$ cat src/rtl/reg_file_pkg.sv
// Shared constants, data type and physical-address helper for the windowed register file.
package reg_file_pkg;

    localparam int DEF_WIDTH  = 9;
    localparam int DEF_DEPTH  = 16;
    localparam int DEF_WIN_AW = 2;

    typedef logic [DEF_WIDTH-1:0] data_t;

    // Window index occupies the upper bits, the field the lower WIN_AW bits; callers truncate.
    function automatic logic [31:0] phys_addr(input logic [31:0] win,
                                              input logic [31:0] field,
                                              input int          win_aw);
        return (win << win_aw) | field;
    endfunction

endpackage

$ cat src/rtl/reg_file_win_if.sv
// Port bundle of the windowed register file; master drives requests, slave returns read data.
interface reg_file_win_if
    import reg_file_pkg::*;
#(
    parameter int WIDTH  = DEF_WIDTH,
    parameter int DEPTH  = DEF_DEPTH,
    parameter int WIN_AW = DEF_WIN_AW
) ();

    localparam int AW = $clog2(DEPTH);
    localparam int WW = AW - WIN_AW;

    logic              write;
    logic [AW-1:0]     rs_addr;
    logic [WIN_AW-1:0] rt_addr;
    logic [WIN_AW-1:0] rd_addr;
    logic [WIDTH-1:0]  rd_in;
    logic              win_set;
    logic [WW-1:0]     win_idx_in;
    logic              reserve;
    logic [WIN_AW-1:0] reserve_addr;
    logic [WIDTH-1:0]  rs_out;
    logic [WIDTH-1:0]  rt_out;
    logic              rs_busy;
    logic              rt_busy;
    logic [WW-1:0]     win_idx;

    modport master (
        output write, rs_addr, rt_addr, rd_addr, rd_in, win_set, win_idx_in,
               reserve, reserve_addr,
        input  rs_out, rt_out, rs_busy, rt_busy, win_idx
    );

    modport slave (
        input  write, rs_addr, rt_addr, rd_addr, rd_in, win_set, win_idx_in,
               reserve, reserve_addr,
        output rs_out, rt_out, rs_busy, rt_busy, win_idx
    );

endinterface

$ cat src/rtl/reg_scoreboard.sv
// Per-register busy bits: set on reserve, cleared on write, set wins when both hit one register.
module reg_scoreboard #(
    parameter int DEPTH = 16,
    parameter int AW    = 4
) (
    input  logic          clk,
    input  logic          reset,
    input  logic          set_en,
    input  logic [AW-1:0] set_addr,
    input  logic          clr_en,
    input  logic [AW-1:0] clr_addr,
    input  logic [AW-1:0] a_addr,
    input  logic [AW-1:0] b_addr,
    output logic          a_busy,
    output logic          b_busy
);

    logic [DEPTH-1:0] busy_r;
    logic [DEPTH-1:0] set_mask_s;
    logic [DEPTH-1:0] clr_mask_s;

    // One-hot masks for the set and clear requests of this cycle.
    always_comb begin
        set_mask_s = {{(DEPTH-1){1'b0}}, set_en} << set_addr;
        clr_mask_s = {{(DEPTH-1){1'b0}}, clr_en} << clr_addr;
    end

    // Busy state update; OR-ing the set mask last makes a new reservation win over a clear.
    always_ff @(posedge clk) begin
        if (reset) begin
            busy_r <= {DEPTH{1'b0}};
        end else begin
            busy_r <= (busy_r & ~clr_mask_s) | set_mask_s;
        end
    end

    assign a_busy = busy_r[a_addr];
    assign b_busy = busy_r[b_addr];

endmodule

$ cat src/rtl/reg_file_win.sv
// Windowed register file: full-range rs read, windowed rt read and rd write, busy scoreboard.
module reg_file_win
    import reg_file_pkg::*;
#(
    parameter int WIDTH    = DEF_WIDTH,
    parameter int DEPTH    = DEF_DEPTH,
    parameter int WIN_AW   = DEF_WIN_AW,
    parameter int BYPASS   = 1,
    parameter int ZERO_REG = 0
) (
    input  logic clk,
    input  logic reset,
    reg_file_win_if.slave bus
);

    localparam int   AW      = $clog2(DEPTH);
    localparam int   WW      = AW - WIN_AW;
    localparam logic BYP_EN  = (BYPASS != 0);
    localparam logic ZERO_EN = (ZERO_REG != 0);

    logic [WIDTH-1:0] mem_r [DEPTH];
    logic [WW-1:0]    win_idx_r;

    logic [AW-1:0]    rt_pa_s;
    logic [AW-1:0]    rd_pa_s;
    logic [AW-1:0]    rv_pa_s;
    logic             wr_en_s;
    logic             rv_en_s;
    logic             sb_rs_busy_s;
    logic             sb_rt_busy_s;
    logic [WIDTH-1:0] rs_out_s;
    logic [WIDTH-1:0] rt_out_s;
    logic             rs_busy_s;
    logic             rt_busy_s;

    assign rt_pa_s = AW'(phys_addr(32'(win_idx_r), 32'(bus.rt_addr), WIN_AW));
    assign rd_pa_s = AW'(phys_addr(32'(win_idx_r), 32'(bus.rd_addr), WIN_AW));
    assign rv_pa_s = AW'(phys_addr(32'(win_idx_r), 32'(bus.reserve_addr), WIN_AW));

    // Dropping writes/reserves to register 0 also keeps it out of the bypass path.
    assign wr_en_s = bus.write   && !(ZERO_EN && (rd_pa_s == {AW{1'b0}}));
    assign rv_en_s = bus.reserve && !(ZERO_EN && (rv_pa_s == {AW{1'b0}}));

    // Storage array and window index.
    always_ff @(posedge clk) begin
        if (reset) begin
            for (int i = 0; i < DEPTH; i++) begin
                mem_r[i] <= {WIDTH{1'b0}};
            end
            win_idx_r <= {WW{1'b0}};
        end else begin
            if (wr_en_s) begin
                mem_r[rd_pa_s] <= bus.rd_in;
            end
            if (bus.win_set) begin
                win_idx_r <= bus.win_idx_in;
            end
        end
    end

    reg_scoreboard #(
        .DEPTH (DEPTH),
        .AW    (AW)
    ) u_scoreboard (
        .clk      (clk),
        .reset    (reset),
        .set_en   (rv_en_s),
        .set_addr (rv_pa_s),
        .clr_en   (wr_en_s),
        .clr_addr (rd_pa_s),
        .a_addr   (bus.rs_addr),
        .b_addr   (rt_pa_s),
        .a_busy   (sb_rs_busy_s),
        .b_busy   (sb_rt_busy_s)
    );

    // Port rs read with optional same-cycle forwarding and zero-register masking.
    always_comb begin
        rs_out_s  = mem_r[bus.rs_addr];
        rs_busy_s = sb_rs_busy_s;
        if (ZERO_EN && (bus.rs_addr == {AW{1'b0}})) begin
            rs_out_s  = {WIDTH{1'b0}};
            rs_busy_s = 1'b0;
        end else if (BYP_EN && wr_en_s && (bus.rs_addr == rd_pa_s)) begin
            rs_out_s  = bus.rd_in;
            rs_busy_s = 1'b0;
        end else begin
            rs_out_s  = mem_r[bus.rs_addr];
            rs_busy_s = sb_rs_busy_s;
        end
    end

    // Port rt read, same rules applied to the windowed address.
    always_comb begin
        rt_out_s  = mem_r[rt_pa_s];
        rt_busy_s = sb_rt_busy_s;
        if (ZERO_EN && (rt_pa_s == {AW{1'b0}})) begin
            rt_out_s  = {WIDTH{1'b0}};
            rt_busy_s = 1'b0;
        end else if (BYP_EN && wr_en_s && (rt_pa_s == rd_pa_s)) begin
            rt_out_s  = bus.rd_in;
            rt_busy_s = 1'b0;
        end else begin
            rt_out_s  = mem_r[rt_pa_s];
            rt_busy_s = sb_rt_busy_s;
        end
    end

    assign bus.rs_out  = rs_out_s;
    assign bus.rt_out  = rt_out_s;
    assign bus.rs_busy = rs_busy_s;
    assign bus.rt_busy = rt_busy_s;
    assign bus.win_idx = win_idx_r;

endmodule

$ cat src/flat_wrapper.sv
// flat-port wrapper written by rule: the top's interface ports become plain ports
module reg_file_win_flat import reg_file_pkg::*;
#(
    parameter int WIDTH    = DEF_WIDTH,
    parameter int DEPTH    = DEF_DEPTH,
    parameter int WIN_AW   = DEF_WIN_AW,
    parameter int BYPASS   = 1,
    parameter int ZERO_REG = 0
)
  (clk, reset, bus_write, bus_rs_addr, bus_rt_addr, bus_rd_addr, bus_rd_in, bus_win_set, bus_win_idx_in, bus_reserve, bus_reserve_addr, bus_rs_out, bus_rt_out, bus_rs_busy, bus_rt_busy, bus_win_idx);
  reg_file_win_if #(.WIDTH(WIDTH), .DEPTH(DEPTH), .WIN_AW(WIN_AW)) bus_i ();
  input  logic clk;
  input  logic reset;
  input wire logic [$bits(bus_i.write)-1:0] bus_write;
  input wire logic [$bits(bus_i.rs_addr)-1:0] bus_rs_addr;
  input wire logic [$bits(bus_i.rt_addr)-1:0] bus_rt_addr;
  input wire logic [$bits(bus_i.rd_addr)-1:0] bus_rd_addr;
  input wire logic [$bits(bus_i.rd_in)-1:0] bus_rd_in;
  input wire logic [$bits(bus_i.win_set)-1:0] bus_win_set;
  input wire logic [$bits(bus_i.win_idx_in)-1:0] bus_win_idx_in;
  input wire logic [$bits(bus_i.reserve)-1:0] bus_reserve;
  input wire logic [$bits(bus_i.reserve_addr)-1:0] bus_reserve_addr;
  output wire logic [$bits(bus_i.rs_out)-1:0] bus_rs_out;
  output wire logic [$bits(bus_i.rt_out)-1:0] bus_rt_out;
  output wire logic [$bits(bus_i.rs_busy)-1:0] bus_rs_busy;
  output wire logic [$bits(bus_i.rt_busy)-1:0] bus_rt_busy;
  output wire logic [$bits(bus_i.win_idx)-1:0] bus_win_idx;
  assign bus_i.write = bus_write;
  assign bus_i.rs_addr = bus_rs_addr;
  assign bus_i.rt_addr = bus_rt_addr;
  assign bus_i.rd_addr = bus_rd_addr;
  assign bus_i.rd_in = bus_rd_in;
  assign bus_i.win_set = bus_win_set;
  assign bus_i.win_idx_in = bus_win_idx_in;
  assign bus_i.reserve = bus_reserve;
  assign bus_i.reserve_addr = bus_reserve_addr;
  assign bus_rs_out = bus_i.rs_out;
  assign bus_rt_out = bus_i.rt_out;
  assign bus_rs_busy = bus_i.rs_busy;
  assign bus_rt_busy = bus_i.rt_busy;
  assign bus_win_idx = bus_i.win_idx;
  reg_file_win #(.WIDTH(WIDTH), .DEPTH(DEPTH), .WIN_AW(WIN_AW), .BYPASS(BYPASS), .ZERO_REG(ZERO_REG)) u_core (.clk(clk), .reset(reset), .bus(bus_i));
endmodule
$ cat config.mk
export PLATFORM = ihp-sg13g2
export DESIGN_NAME = reg_file_win_flat
export DESIGN_NICKNAME = d
export VERILOG_FILES = /design/src/rtl/reg_file_pkg.sv /design/src/rtl/reg_file_win_if.sv /design/src/rtl/reg_scoreboard.sv /design/src/rtl/reg_file_win.sv /design/src/flat_wrapper.sv
export SDC_FILE = /design/constraint.sdc
export NUM_CORES = 1
export LEC_CHECK = 0
export ABC_AREA = 1
export BUFFER_PORTS_ARGS = -buffer_cell sg13g2_buf_2
export CAP_MARGIN = 20
export CORE_MARGIN = 25
export CORE_UTILIZATION = 30
export CTS_CLUSTER_SIZE = 6
export DETAILED_ROUTE_END_ITERATION = 12
export PLACE_DENSITY = 0.44
export SETUP_SLACK_MARGIN = 0.2
export SLEW_MARGIN = 20
export SYNTH_ARGS = -nofsm -noshare
export SYNTH_HDL_FRONTEND = slang
export SYNTH_SLANG_ARGS = --single-unit
export TNS_END_PERCENT = 20
$ cat constraint.sdc
create_clock -name clk -period 3.14 [get_ports clk]
set_input_delay 0.942 -clock clk [delete_from_list [all_inputs] [get_ports clk]]
set_output_delay 0.942 -clock clk [all_outputs]
set_load 0.1 [all_outputs]
## Word-level counts from Yosys, hierarchy flattened

Memory sizes are Yosys's and may differ from the RTL's.
Cells that the tools add are included.

| operators by class | value |
|---|---|
| magnitude comparators | 2 |
| equal/unequal tests | 2 |
| shift-type cells | 2 |
| mux-type cells | 16 |
| bitwise gates (word level) | 6 |
| reductions and logical operators | 3 |

Operators with widths:

| cell | number |
|---|---|
| $shl 1x4->16 | 2 |
| $mux 9 | 3 |
| $and 16x16->16 | 1 |
| $not 16->16 | 1 |
| $or 16x16->16 | 1 |
| $or 4x2->4 | 3 |
| $lt 4x5->1 const B | 2 |
| $mux 1 | 10 |
| $reduce_or 9->1 | 1 |
| $bmux 1 s4 | 2 |
| $eq 4x4->1 | 2 |
| $mux 4 | 1 |
| $logic_and 1x1->1 | 2 |

| word-level totals | value |
|---|---|
| flip-flop bits (word level) | 18 |
| memory bits (writable) | 144 |
| bits of input ports | 26 |
| output and inout port bits | 22 |
| memories kept | 1 |

Memories:

| memory | words | bits a word | rd ports | clocked after Yosys merged registers in | wr ports | RTL line | text |
|---|---|---|---|---|---|---|---|
| u_core.mem_r | 16 | 9 | 2 | 0 | 16 | reg_file_win.sv:21 | `logic [WIDTH-1:0] mem_r [DEPTH];` |

## Depth between registers and ports, before layout

Gate-level depths: netlist of the first run.

| depth | value |
|---|---|
| depth in word-level cells | 5 |
| gate-level depth with buffers | 11 |

## Modules after synthesis

Synthesis of the first run repeated with hierarchy kept, for this count alone.

| second synthesis, totals | value |
|---|---|
| cell total of the unflattened synthesis | 1457 |
| area, all modules | 19009.5 um^2 |

By module, submodules not included:

| module | times used | cells each | area an instance (um^2) | sequential area each (um^2) |
|---|---|---|---|---|
| reg_file_win | 1 | 1285 | 16772.3 | 7152.4 |
| reg_scoreboard | 1 | 172 | 2237.2 | 783.8 |

## Worst setup path before layout of the first run

Ideal clock, no wire load.

| timing path | value |
|---|---|
| path type | input to output |
| from | input bus_rt_addr[0] |
| to | output bus_rt_out[3] |
| arrival time | 2.195 ns |
| data required time | 2.198 ns |
| setup slack | 0.003 ns |
| stages | 9 |
| cell sequence | buf_2 > inv_2 > buf_8 > buf_4 > buf_4 > o21ai_1 > o21ai_1 > a21oi_1 > a21oi_1 |

| between the ends | value |
|---|---|
| word-level cells in the longest chain between the ends | 4 |

RTL lines:

| what | RTL line | text |
|---|---|---|
| start: declaration | flat_wrapper.sv:16 | `input wire logic [$bits(bus_i.rt_addr)-1:0] bus_rt_addr;` |
| $or 4x2->4 * | reg_file_pkg.sv:14 | `return (win << win_aw) \| field;` |
| branches (longest 2 deep; another with $mem_v2 16x9) | - |  |
| $mux 9 * | reg_file_win.sv:100 | `end else if (BYP_EN && wr_en_s && (rt_pa_s == rd_pa_s)) begin` |
| end: declaration | flat_wrapper.sv:24 | `output wire logic [$bits(bus_i.rt_out)-1:0] bus_rt_out;` |

Every way passes the cells marked *.

## Worst setup path in the final report of the first run

| timing path | value |
|---|---|
| from | input bus_rs_addr[0] |
| to | output bus_rs_out[1] |

| between the ends | value |
|---|---|
| word-level cells in the longest chain between the ends | 3 |

RTL lines:

| what | RTL line | text |
|---|---|---|
| start: declaration | flat_wrapper.sv:15 | `input wire logic [$bits(bus_i.rs_addr)-1:0] bus_rs_addr;` |
| branches (longest 2 deep; another with $mem_v2 16x9) | - |  |
| $mux 9 * | reg_file_win.sv:84 | `end else if (BYP_EN && wr_en_s && (bus.rs_addr == rd_pa_s)) begin` |
| end: declaration | flat_wrapper.sv:23 | `output wire logic [$bits(bus_i.rs_out)-1:0] bus_rs_out;` |

Marked as above.

==> impl_metrics.yaml, run 1 <==
sta:
  grt_setup_unrepaired: "true"
  max_freq_mhz: 342
  setup_viol: 0
  min_period_over_period_pct: 93.1
  whs_ns: 0.284
  drv_slew: 0
  finalSetupTns_ns: 0
  min_period_ns: 2.92
  fin_skew_ns: 0.00575
  drv_fanout: 1
  slew_headroom_pct: 78.9
  tightest_slew_ns: 0.530
  hold_viol: 0
global_routing:
  grt_max_degree: 17
  antenna_found_initial: 0
  grt_first_pass_wirelength_mm: 76.5
  first_global_vias: 10400
  grt.overflow.total: 0
  grt_use_total_pct: 7.67
place:
  gp_congestion: 0.497
  dp.cells: 1702
  port_buffers: 47
  hpwl_mm: 41.7
  place_area_mm2: 0.0214
die:
  io_pins: 48
  dieHeight_um: 299
  dieArea_mm2: 0.0891
  core_area_mm2: 0.0609
  die_w_um: 299
  start_util_pct: 30.4
  tapCellCount: 0
  rows: 65
setup_path:
  cp_max_fo: 4
  max_stage_delay_ns: 0.13
  end_kind: "output port"
  crit_family: "buffers and inverters"
  arrival_ns: 1.98
  cpMostUsedCell: "buf_1"
  path_class: "in2out"
  path_cells: "buf_4 > buf_8 > buf_1 > a22oi_1 > and3_1 > nand2_2 > buf_1 > buf_1 > nand3_1 > nand2_2 > buf_16"
  crit_buf_inv: 6
  cp-start-kind: "primary input"
  required_ns: 2.20
  r2r_slack_ns: 1.18
  slowest_stage: "and3_1"
clocking:
  cts.path.max_buffers: 3
  cts.clk_slew.worst_paths_ns: 0.02
  cts_buffers: 49
  cts_tree: "done"
  postCtsHoldBufs: 0
  clock-root-buffer: "buf_8"
  cts_sinks: 162
  clk_latency_ns: 0.38
  h-tree-depth: 5
cells_and_area:
  drive_gt1_share_pct: 13.9
  area_growth_pct: 26.4
  final_nets: 1790
  fin_area_mm2: 0.0234
  antennaDiodeCount: 0
  instances_no_fill: 1764
power:
  leakagePower_nw: 2450
  power_frac_comb_pct: 13.2
  ir_drop_uv: 10700
  power.density_mw_per_mm2: 251
  seqPwrFrac_pct: 48.5
  clkPwrFrac_pct: 38.4
  power.switching_w: 0.00124
  p_int_w: 0.00464
  p_sw_share_pct: 21.0
drt:
  vias_per_cell: 5.82
  vias: 10300
  dr.pass1.iters: 5
  ant_nets: 0
  drt_iter0_drc: 586
  drc: 0
  wl_per_cell_um: 29.8
  routed_wl_mm: 52.6
synthesis:
  synth_seq_cells: 162
  avgSynthCellArea_um2: 13.1
  synthFlopType: "dfrbpq_1"
  synth.largest_area_cell: "dfrbpq_1"
  yosys-top-cells-area: "dfrbpq_1 43%, nand2_1 14%, o21ai_1 12%"
  synth_cell_types: 28
  synth.top_cell.area_share_pct: 42.8
  synth.most_common_cell: "nand2_1"
  syn_inst: 1419
  yosys_warnings: 1
  synth.top_cells.by_count: "370 x nand2_1, 247 x o21ai_1, 166 x nand3_1"
  seq_area_frac_synth_pct: 42.8
  synthesis.area_mm2: 0.0185
worst_hold_path:
  hold_path.class: "reg2reg"
status:
  violations: "fanout limit"
  status: "finished, violations left"
run:
  max_cap_viol_count: 0
-- final timing paths --
path	end	startpoint	depth (start not counted)
worst min-delay path	u_core.mem_r[14][0]$_SDFFCE_PN0P_	u_core.mem_r[14][0]$_SDFFCE_PN0P_	2
worst min register to register	u_core.mem_r[14][0]$_SDFFCE_PN0P_	u_core.mem_r[14][0]$_SDFFCE_PN0P_	2
worst max register to register	u_core.mem_r[11][4]$_SDFFCE_PN0P_	u_core.bus.win_idx[1]$_SDFFE_PP0P_	9
worst max-delay path	bus_rs_out[1]	bus_rs_addr[0]	11
-- flip-flops by register name (all words and copies together) (netlist names) --
register,cells
u_core.u_scoreboard.busy_r,16
u_core.bus.win_idx,2
u_core.mem_r,144
-- area by class of cell --
type / count / area, µm²
timing repair buffer: 242 / 3240
tie: 162 / 1180
fill: 4014 / 37400
clock inverter: 2 / 10.9
sequential: 162 / 7940
inverter: 132 / 782
multi-input combinational: 1015 / 8770
clock buffer: 49 / 1500
-- layout by cell type (no fill, tap or decap), types with 7 or more instances in the layout --
master / instances
buf_2: 56
nand2_1: 354
nor2b_1: 7
inv_4: 8
nor2_1: 31
tiehi: 162
inv_1: 121
dfrbpq_1: 162
a21oi_1: 105
o21ai_1: 247
nand3_1: 166
buf_1: 123
a21oi_2: 27
buf_16: 38
buf_8: 60
nand2_2: 24
nand2b_1: 26
buf_4: 14
nor2_2: 13
-- power groups by stage --
stage	clock, W	combinational (W)	sequential, W
2_1_floorplan	0	0.000414	0.00287
3_3_place_gp	0	0.000745	0.00288
3_5_place_dp	0	0.000743	0.00288
4_1_cts	0.00228	0.000754	0.00285
5_1_grt	0.00238	0.000833	0.00285
6_report	0.00226	0.000776	0.00285
-- per-layer routing --
metal   wire, µm  global-route usage, %  part of all wire [%]
Metal5         3                      0                0.0057
Metal4      1550                 0.0721                   3.0
Metal3     24100                   12.9                    46
Metal2     26900                   18.2                    51
-- what timing repair did --
action / 4_1_cts / 5_1_grt
hold endpoints to repair: 0 / 0
endpoints found under the setup margin: 20 / 20
setup buffers: 0 / 11
gates resized for setup: 26 / 60
pin swaps: 3 / 20
-- cells by family after synthesis --
group                     count (synthesis)  synth area share [%]
AOI/OAI and AO/OA                       381                  19.2
xor gates and xnor gates                  2                 0.157
buffers and inverters                   241                  10.6
DFF                                     162                  42.8
other                                     1                0.0392
and+or+nand+nor                         632                  27.2
-- stage by stage --
step / power (W) / setup WS [ns] / utilization, %
6_report: 0.00588 / 0.217 / 38.5
3_3_place_gp: 0.00362 / 0.0441 / 35.2
2_1_floorplan: 0.00329 / 0.0466 / -
5_1_grt: 0.00606 / 0.163 / 38.5
4_1_cts: 0.00589 / 0.129 / 37.9
3_5_place_dp: 0.00362 / 0.0615 / 35.2
-- worst min-delay path: cells and delay by family, from the launching register on --
| kind | cells | cell delay (ns) |
|---|---|---|
| AND/OR/NAND/NOR | 1 | 0.04 |
| flip-flops | 1 | 0.17 |
| AO/OA/AOI/OAI | 1 | 0.04 |
(Power assumes the default switching activity.)
==> run 2: changes to the inputs <==
--- a/config.mk
+++ b/config.mk
@@ -5,7 +5,6 @@
 export SDC_FILE = /design/constraint.sdc
 export NUM_CORES = 1
 export LEC_CHECK = 0
-export ABC_AREA = 1
 export BUFFER_PORTS_ARGS = -buffer_cell sg13g2_buf_2
 export CAP_MARGIN = 20
 export CORE_MARGIN = 25
==> impl_metrics.yaml, run 2 <==
status:
  status: "finished, violations left"
  violations: "fanout limit"
die:
  io_pins: 48
  tapCellCount: 0
  die_w_um: 299
  dieHeight_um: 299
  start_util_pct: 30.5
  dieArea_mm2: 0.0891
  core_area_mm2: 0.0609
  rows: 65
global_routing:
  grt.overflow.total: 0
  antenna_found_initial: 0
  grt_use_total_pct: 6.55
  grt_first_pass_wirelength_mm: 63.6
  first_global_vias: 7634
  grt_max_degree: 17
synthesis:
  synthesis.area_mm2: 0.0185
  yosys-top-cells-area: "dfrbpq_1 43%, mux4_1 19%, mux2_1 9.3%"
  synth_cell_types: 34
  yosys_warnings: 1
  synthFlopType: "dfrbpq_1"
  synth.most_common_cell: "dfrbpq_1"
  seq_area_frac_synth_pct: 42.8
  synth_seq_cells: 162
  synth.top_cell.area_share_pct: 42.8
  synth.top_cells.by_count: "162 x dfrbpq_1, 95 x mux2_1, 91 x mux4_1"
  syn_inst: 865
  avgSynthCellArea_um2: 21.4
  synth.largest_area_cell: "dfrbpq_1"
clocking:
  clock-root-buffer: "buf_8"
  clk_latency_ns: 0.38
  cts_tree: "done"
  postCtsHoldBufs: 0
  cts.clk_slew.worst_paths_ns: 0.03
  cts_sinks: 162
  h-tree-depth: 5
  cts_buffers: 49
  cts.path.max_buffers: 3
sta:
  grt_setup_unrepaired: "true"
  setup_viol: 0
  hold_viol: 0
  slew_headroom_pct: 83.8
  min_period_over_period_pct: 93.4
  max_freq_mhz: 341
  finalSetupTns_ns: 0
  fin_skew_ns: 0.00458
  tightest_slew_ns: 0.406
  min_period_ns: 2.93
  drv_slew: 0
  drv_fanout: 1
setup_path:
  end_kind: "output port"
  crit_family: "multiplexers"
  max_stage_delay_ns: 0.20
  cp-start-kind: "primary input"
  required_ns: 2.20
  critical_path.startpoint: "bus_rs_addr[3]"
  r2r_slack_ns: 1.02
  rr_startpoint: "u_core.bus.win_idx[0]$_SDFFE_PP0P_"
  arrival_ns: 1.99
  path_class: "in2out"
  worstRegToRegCells: 8
  cp_max_fo: 8
  crit_buf_inv: 4
  slowest_stage: "mux4_1"
  path_cells: "buf_2 > buf_8 > buf_2 > mux4_1 > mux4_1 > mux2_1 > buf_16"
  reg2reg_to: "u_core.mem_r[1][2]$_SDFFCE_PN0P_"
worst_hold_path:
  min_from: "u_core.mem_r[7][7]$_SDFFCE_PN0P_"
  hold_depth: 2
  worstHoldEndpoint: "u_core.mem_r[7][7]$_SDFFCE_PN0P_"
  hold_path.class: "reg2reg"
cells_and_area:
  fin_area_mm2: 0.0224
  mostFrequentLayoutCells: "162 x dfrbpq_1, 162 x tiehi, 94 x buf_1, 93 x mux2_1, 91 x mux4_1"
  regMostFlops: "u_core.mem_r"
  final_nets: 1187
  fillers: 3779
  largest_register_ffs: 144
  area_growth_pct: 20.8
  antennaDiodeCount: 0
  drive_gt1_share_pct: 15.1
drt:
  drc: 0
  vias_per_cell: 6.23
  dr.pass1.iters: 4
  highest_layer: "Metal4"
  ant_nets: 0
  metal3_length_mm: 20.1
  vias: 7230
  wl_metal4_um: 517
  drt_iter0_drc: 324
  wl_per_cell_um: 38.2
  metal2_length_mm: 23.7
  routed_wl_mm: 44.3
run:
  max_cap_viol_count: 0
power:
  power.density_mw_per_mm2: 254
  ir_drop_uv: 3680
  leakagePower_nw: 2550
place:
  port_buffers: 47
  gp_congestion: 0.486
  hpwl_mm: 34.6
  place_area_mm2: 0.0206
## run 2: cell count changes in the layout (fill, tap and decap cells not counted), sizes merged, moves of 84 or more
cell and delta:
nor2b +84, mux4 +91, a21oi -114, o21ai -167, mux2 +95, inv -121, nand2 -295, nand3 -161
## run 2: layer usage
metal	GRT usage [%]	vias up
Metal1	-	3735
Metal2	16.0	3429
Metal3	10.6	66
Metal4	0.0528	0
Metal5	0	-
## run 2: final cells by class
type / instances / area (µm²) / area share, %
inverters: 11 / 59.9 / 0.267
tie cells: 162 / 1180 / 5.25
clock buffers: 49 / 1500 / 6.72
flip-flops and latches: 162 / 7940 / 35.5
clock inverters: 2 / 10.9 / 0.0486
repair buffers: 184 / 2680 / 12.0
multi-input cells: 591 / 9020 / 40.3
## run 2: where the power goes
part	switching (W)	internal, W
logic	0.000277	0.000307
registers	0.0000166	0.00283
clock network	0.000735	0.00151
## run 2: worst max-delay path by stage
stage / end / slack [ns] / depth (start not counted)
6_report: bus_rs_out[6] / 0.21 / 7
3_5_place_dp: bus_rt_out[6] / 0.06 / 9
2_1_floorplan: bus_rt_out[0] / -0.18 / 7
4_1_cts: bus_rs_out[6] / 0.18 / 7
5_1_grt: bus_rt_out[4] / 0.15 / 8
3_3_place_gp: bus_rt_out[6] / 0.05 / 9
## run 2: worst reg2reg max path: stages, from the launching register on
cell and delay, ns:
dfrbpq_1 0.26, buf_1 0.33, buf_2 0.26, buf_1 0.15
or2_1 0.21, nor2_2 0.11, nand2_2 0.14, buf_1 0.31
mux2_1 0.23
## run 2: cell families after synthesis
group	count (synthesis)	share of synthesized area [%]
muxes	186	28.0
and+or+nand+nor	284	14.1
buffers and inverters	111	8.64
DFF	162	42.8
other	1	0.0392
AOI/OAI and AO/OA	115	5.97
xor gates and xnor gates	6	0.470
## run 2: through the flow
| step | instances | setup slack (ns) | utilization, % | total power, W | hold WS (ns) |
|---|---|---|---|---|---|
| 2_1_floorplan | 1026 | -0.184 | - | 0.00327 | 0.281 |
| 3_3_place_gp | 1108 | 0.0549 | 33.8 | 0.00344 | 0.308 |
| 3_5_place_dp | 1108 | 0.0628 | 33.8 | 0.00344 | 0.310 |
| 4_1_cts | 1161 | 0.184 | 36.7 | 0.00571 | 0.320 |
| 5_1_grt | 1161 | 0.150 | 36.8 | 0.00585 | 0.335 |
| 6_report | 1161 | 0.207 | 36.8 | 0.00568 | 0.316 |
## run 2: timing repair
item                                    4_1_cts  5_1_grt
gates cloned                                  0        0
resized for setup                            31        8
endpoints found under the hold margin         0        0
pin swaps                                     7        6
endpoints found under the setup margin       20       18
setup buffers                                 2        0
==> run 3: changes to the inputs <==
--- a/config.mk
+++ b/config.mk
@@ -5,13 +5,13 @@
 export SDC_FILE = /design/constraint.sdc
 export NUM_CORES = 1
 export LEC_CHECK = 0
-export BUFFER_PORTS_ARGS = -buffer_cell sg13g2_buf_2
 export CAP_MARGIN = 20
 export CORE_MARGIN = 25
-export CORE_UTILIZATION = 30
+export CORE_UTILIZATION = 40
 export CTS_CLUSTER_SIZE = 6
 export DETAILED_ROUTE_END_ITERATION = 12
-export PLACE_DENSITY = 0.44
+export DONT_BUFFER_PORTS = 1
+export PLACE_DENSITY = 0.55
 export SETUP_SLACK_MARGIN = 0.2
 export SLEW_MARGIN = 20
 export SYNTH_ARGS = -nofsm -noshare
==> impl_metrics.yaml, run 3 (synthesis gave the netlist of run 2 again) <==
cells_and_area:
  final_nets: 1068
  mostFrequentLayoutCells: "162 x dfrbpq_1, 162 x tiehi, 95 x mux2_1, 91 x mux4_1, 86 x nor2b_1"
  antennaDiodeCount: 0
  drive_gt1_share_pct: 9.98
  regMostFlops: "u_core.mem_r"
  largest_register_ffs: 144
  area_growth_pct: 10.4
  finish.utilization_pct: 45.1
power:
  finalPower_w: 0.00544
  leakagePower_nw: 1680
  power.density_mw_per_mm2: 266
  ir_drop_uv: 4730
die:
  io_pins: 48
  core_area_mm2: 0.0454
  rows: 56
  dieHeight_um: 265
  dieArea_mm2: 0.0704
  die_w_um: 265
  tapCellCount: 0
  start_util_pct: 40.8
drt:
  drc: 0
  drt_iter0_drc: 375
  vias_per_cell: 6.55
  ant_nets: 0
  vias: 6828
  wl_per_cell_um: 38.2
  routed_wl_mm: 39.8
  dr.pass1.iters: 5
sta:
  fin_skew_ns: 0.00913
  max_freq_mhz: 354
  hold_viol: 0
  slew_headroom_pct: 82.4
  tightest_slew_ns: 0.441
  grt_setup_unrepaired: "true"
  min_period_ns: 2.82
  drv_fanout: 1
  drv_slew: 0
  min_period_over_period_pct: 90.0
  whs_ns: 0.317
  finalSetupTns_ns: 0
  setup_viol: 0
status:
  status: "finished, violations left"
  violations: "fanout limit"
worst_hold_path:
  hold_path.class: "reg2reg"
  hold_depth: 2
place:
  port_buffers: 0
  hpwl_mm: 26.9
  gp_congestion: 0.509
global_routing:
  first_global_vias: 7172
  antenna_found_initial: 0
  grt_max_degree: 164
  grt_use_total_pct: 7.61
  grt.overflow.total: 0
  grt_first_pass_wirelength_mm: 58.6
clocking:
  clock-root-buffer: "buf_8"
  clk_latency_ns: 0.38
  cts.clk_slew.worst_paths_ns: 0.03
  h-tree-depth: 5
  cts_tree: "done"
  cts_buffers: 49
  cts_sinks: 162
  cts.path.max_buffers: 3
setup_path:
  cp-start-kind: "primary input"
  cp_max_fo: 41
  path_class: "in2out"
  end_kind: "output port"
  arrival_ns: 1.88
  required_ns: 2.20
  worstRegToRegCells: 6
run:
  max_cap_viol_count: 0
-- run 3: changes by cell type in the layout (fill, tap and decap cells not counted), sizes merged --
| cell | change |
|---|---|
| buf | -119 |
-- run 3: per-stage QoR --
stage	std cells	setup WS, ns	area (µm²)
finish	1042	0.315	20500
global route	1042	0.151	20500
CTS	1042	0.157	20500
detailed placement	989	0.0775	18900
global placement	989	0.102	18900
floorplan	1026	-0.184	19800
-- run 3: final timing paths --
kind	start	to	slack [ns]
max	bus_rt_addr[0]	bus_rt_out[6]	0.32
min reg2reg	u_core.mem_r[3][4]$_SDFFCE_PN0P_	u_core.mem_r[3][4]$_SDFFCE_PN0P_	0.32
min	u_core.mem_r[3][4]$_SDFFCE_PN0P_	u_core.mem_r[3][4]$_SDFFCE_PN0P_	0.32
max reg2reg	u_core.bus.win_idx[0]$_SDFFE_PP0P_	u_core.mem_r[5][2]$_SDFFCE_PN0P_	1.52
-- run 3: area by class of cell --
cell class / count / area [µm²]
fill: 2607 / 24900
tie: 162 / 1180
clock buffer: 49 / 1500
inverter: 11 / 59.9
clock inverter: 2 / 10.9
sequential: 162 / 7940
timing repair buffer: 65 / 784
multi-input combinational: 591 / 9000
-- run 3: metal layers --
| metal | wire length, µm | GRT usage [%] | share of wire (%) | vias to the layer above |
|---|---|---|---|---|
| Metal1 | - | - | - | 3495 |
| Metal2 | 20300 | 17.9 | 51 | 3222 |
| Metal4 | 764 | 0.161 | 1.9 | 2 |
| Metal5 | 2 | 0 | 0.0050 | - |
| Metal3 | 18700 | 12.9 | 47 | 109 |
-- run 3: what timing repair did --
item | 4_1_cts | 5_1_grt
setup buffers | 2 | 0
hold buffers | 0 | 0
pin swaps | 3 | 0
gates cloned | 0 | 0
gates resized for setup | 3 | 1
setup endpoints to repair | 4 | 7
-- run 3: power breakdown --
group / internal [W] / switching, W / total, W
Sequential: 0.00283 / 0.0000153 / 0.00285
Clock: 0.00151 / 0.000711 / 0.00222
Combinational: 0.000210 / 0.000161 / 0.000371
-- run 3: worst max-delay path, cell delays in order --
cell      delay [ns]
xnor2_1         0.08
and3_2          0.23
buf_1           0.11
nor2b_2         0.05
a221oi_1        0.27
buf_8           0.19
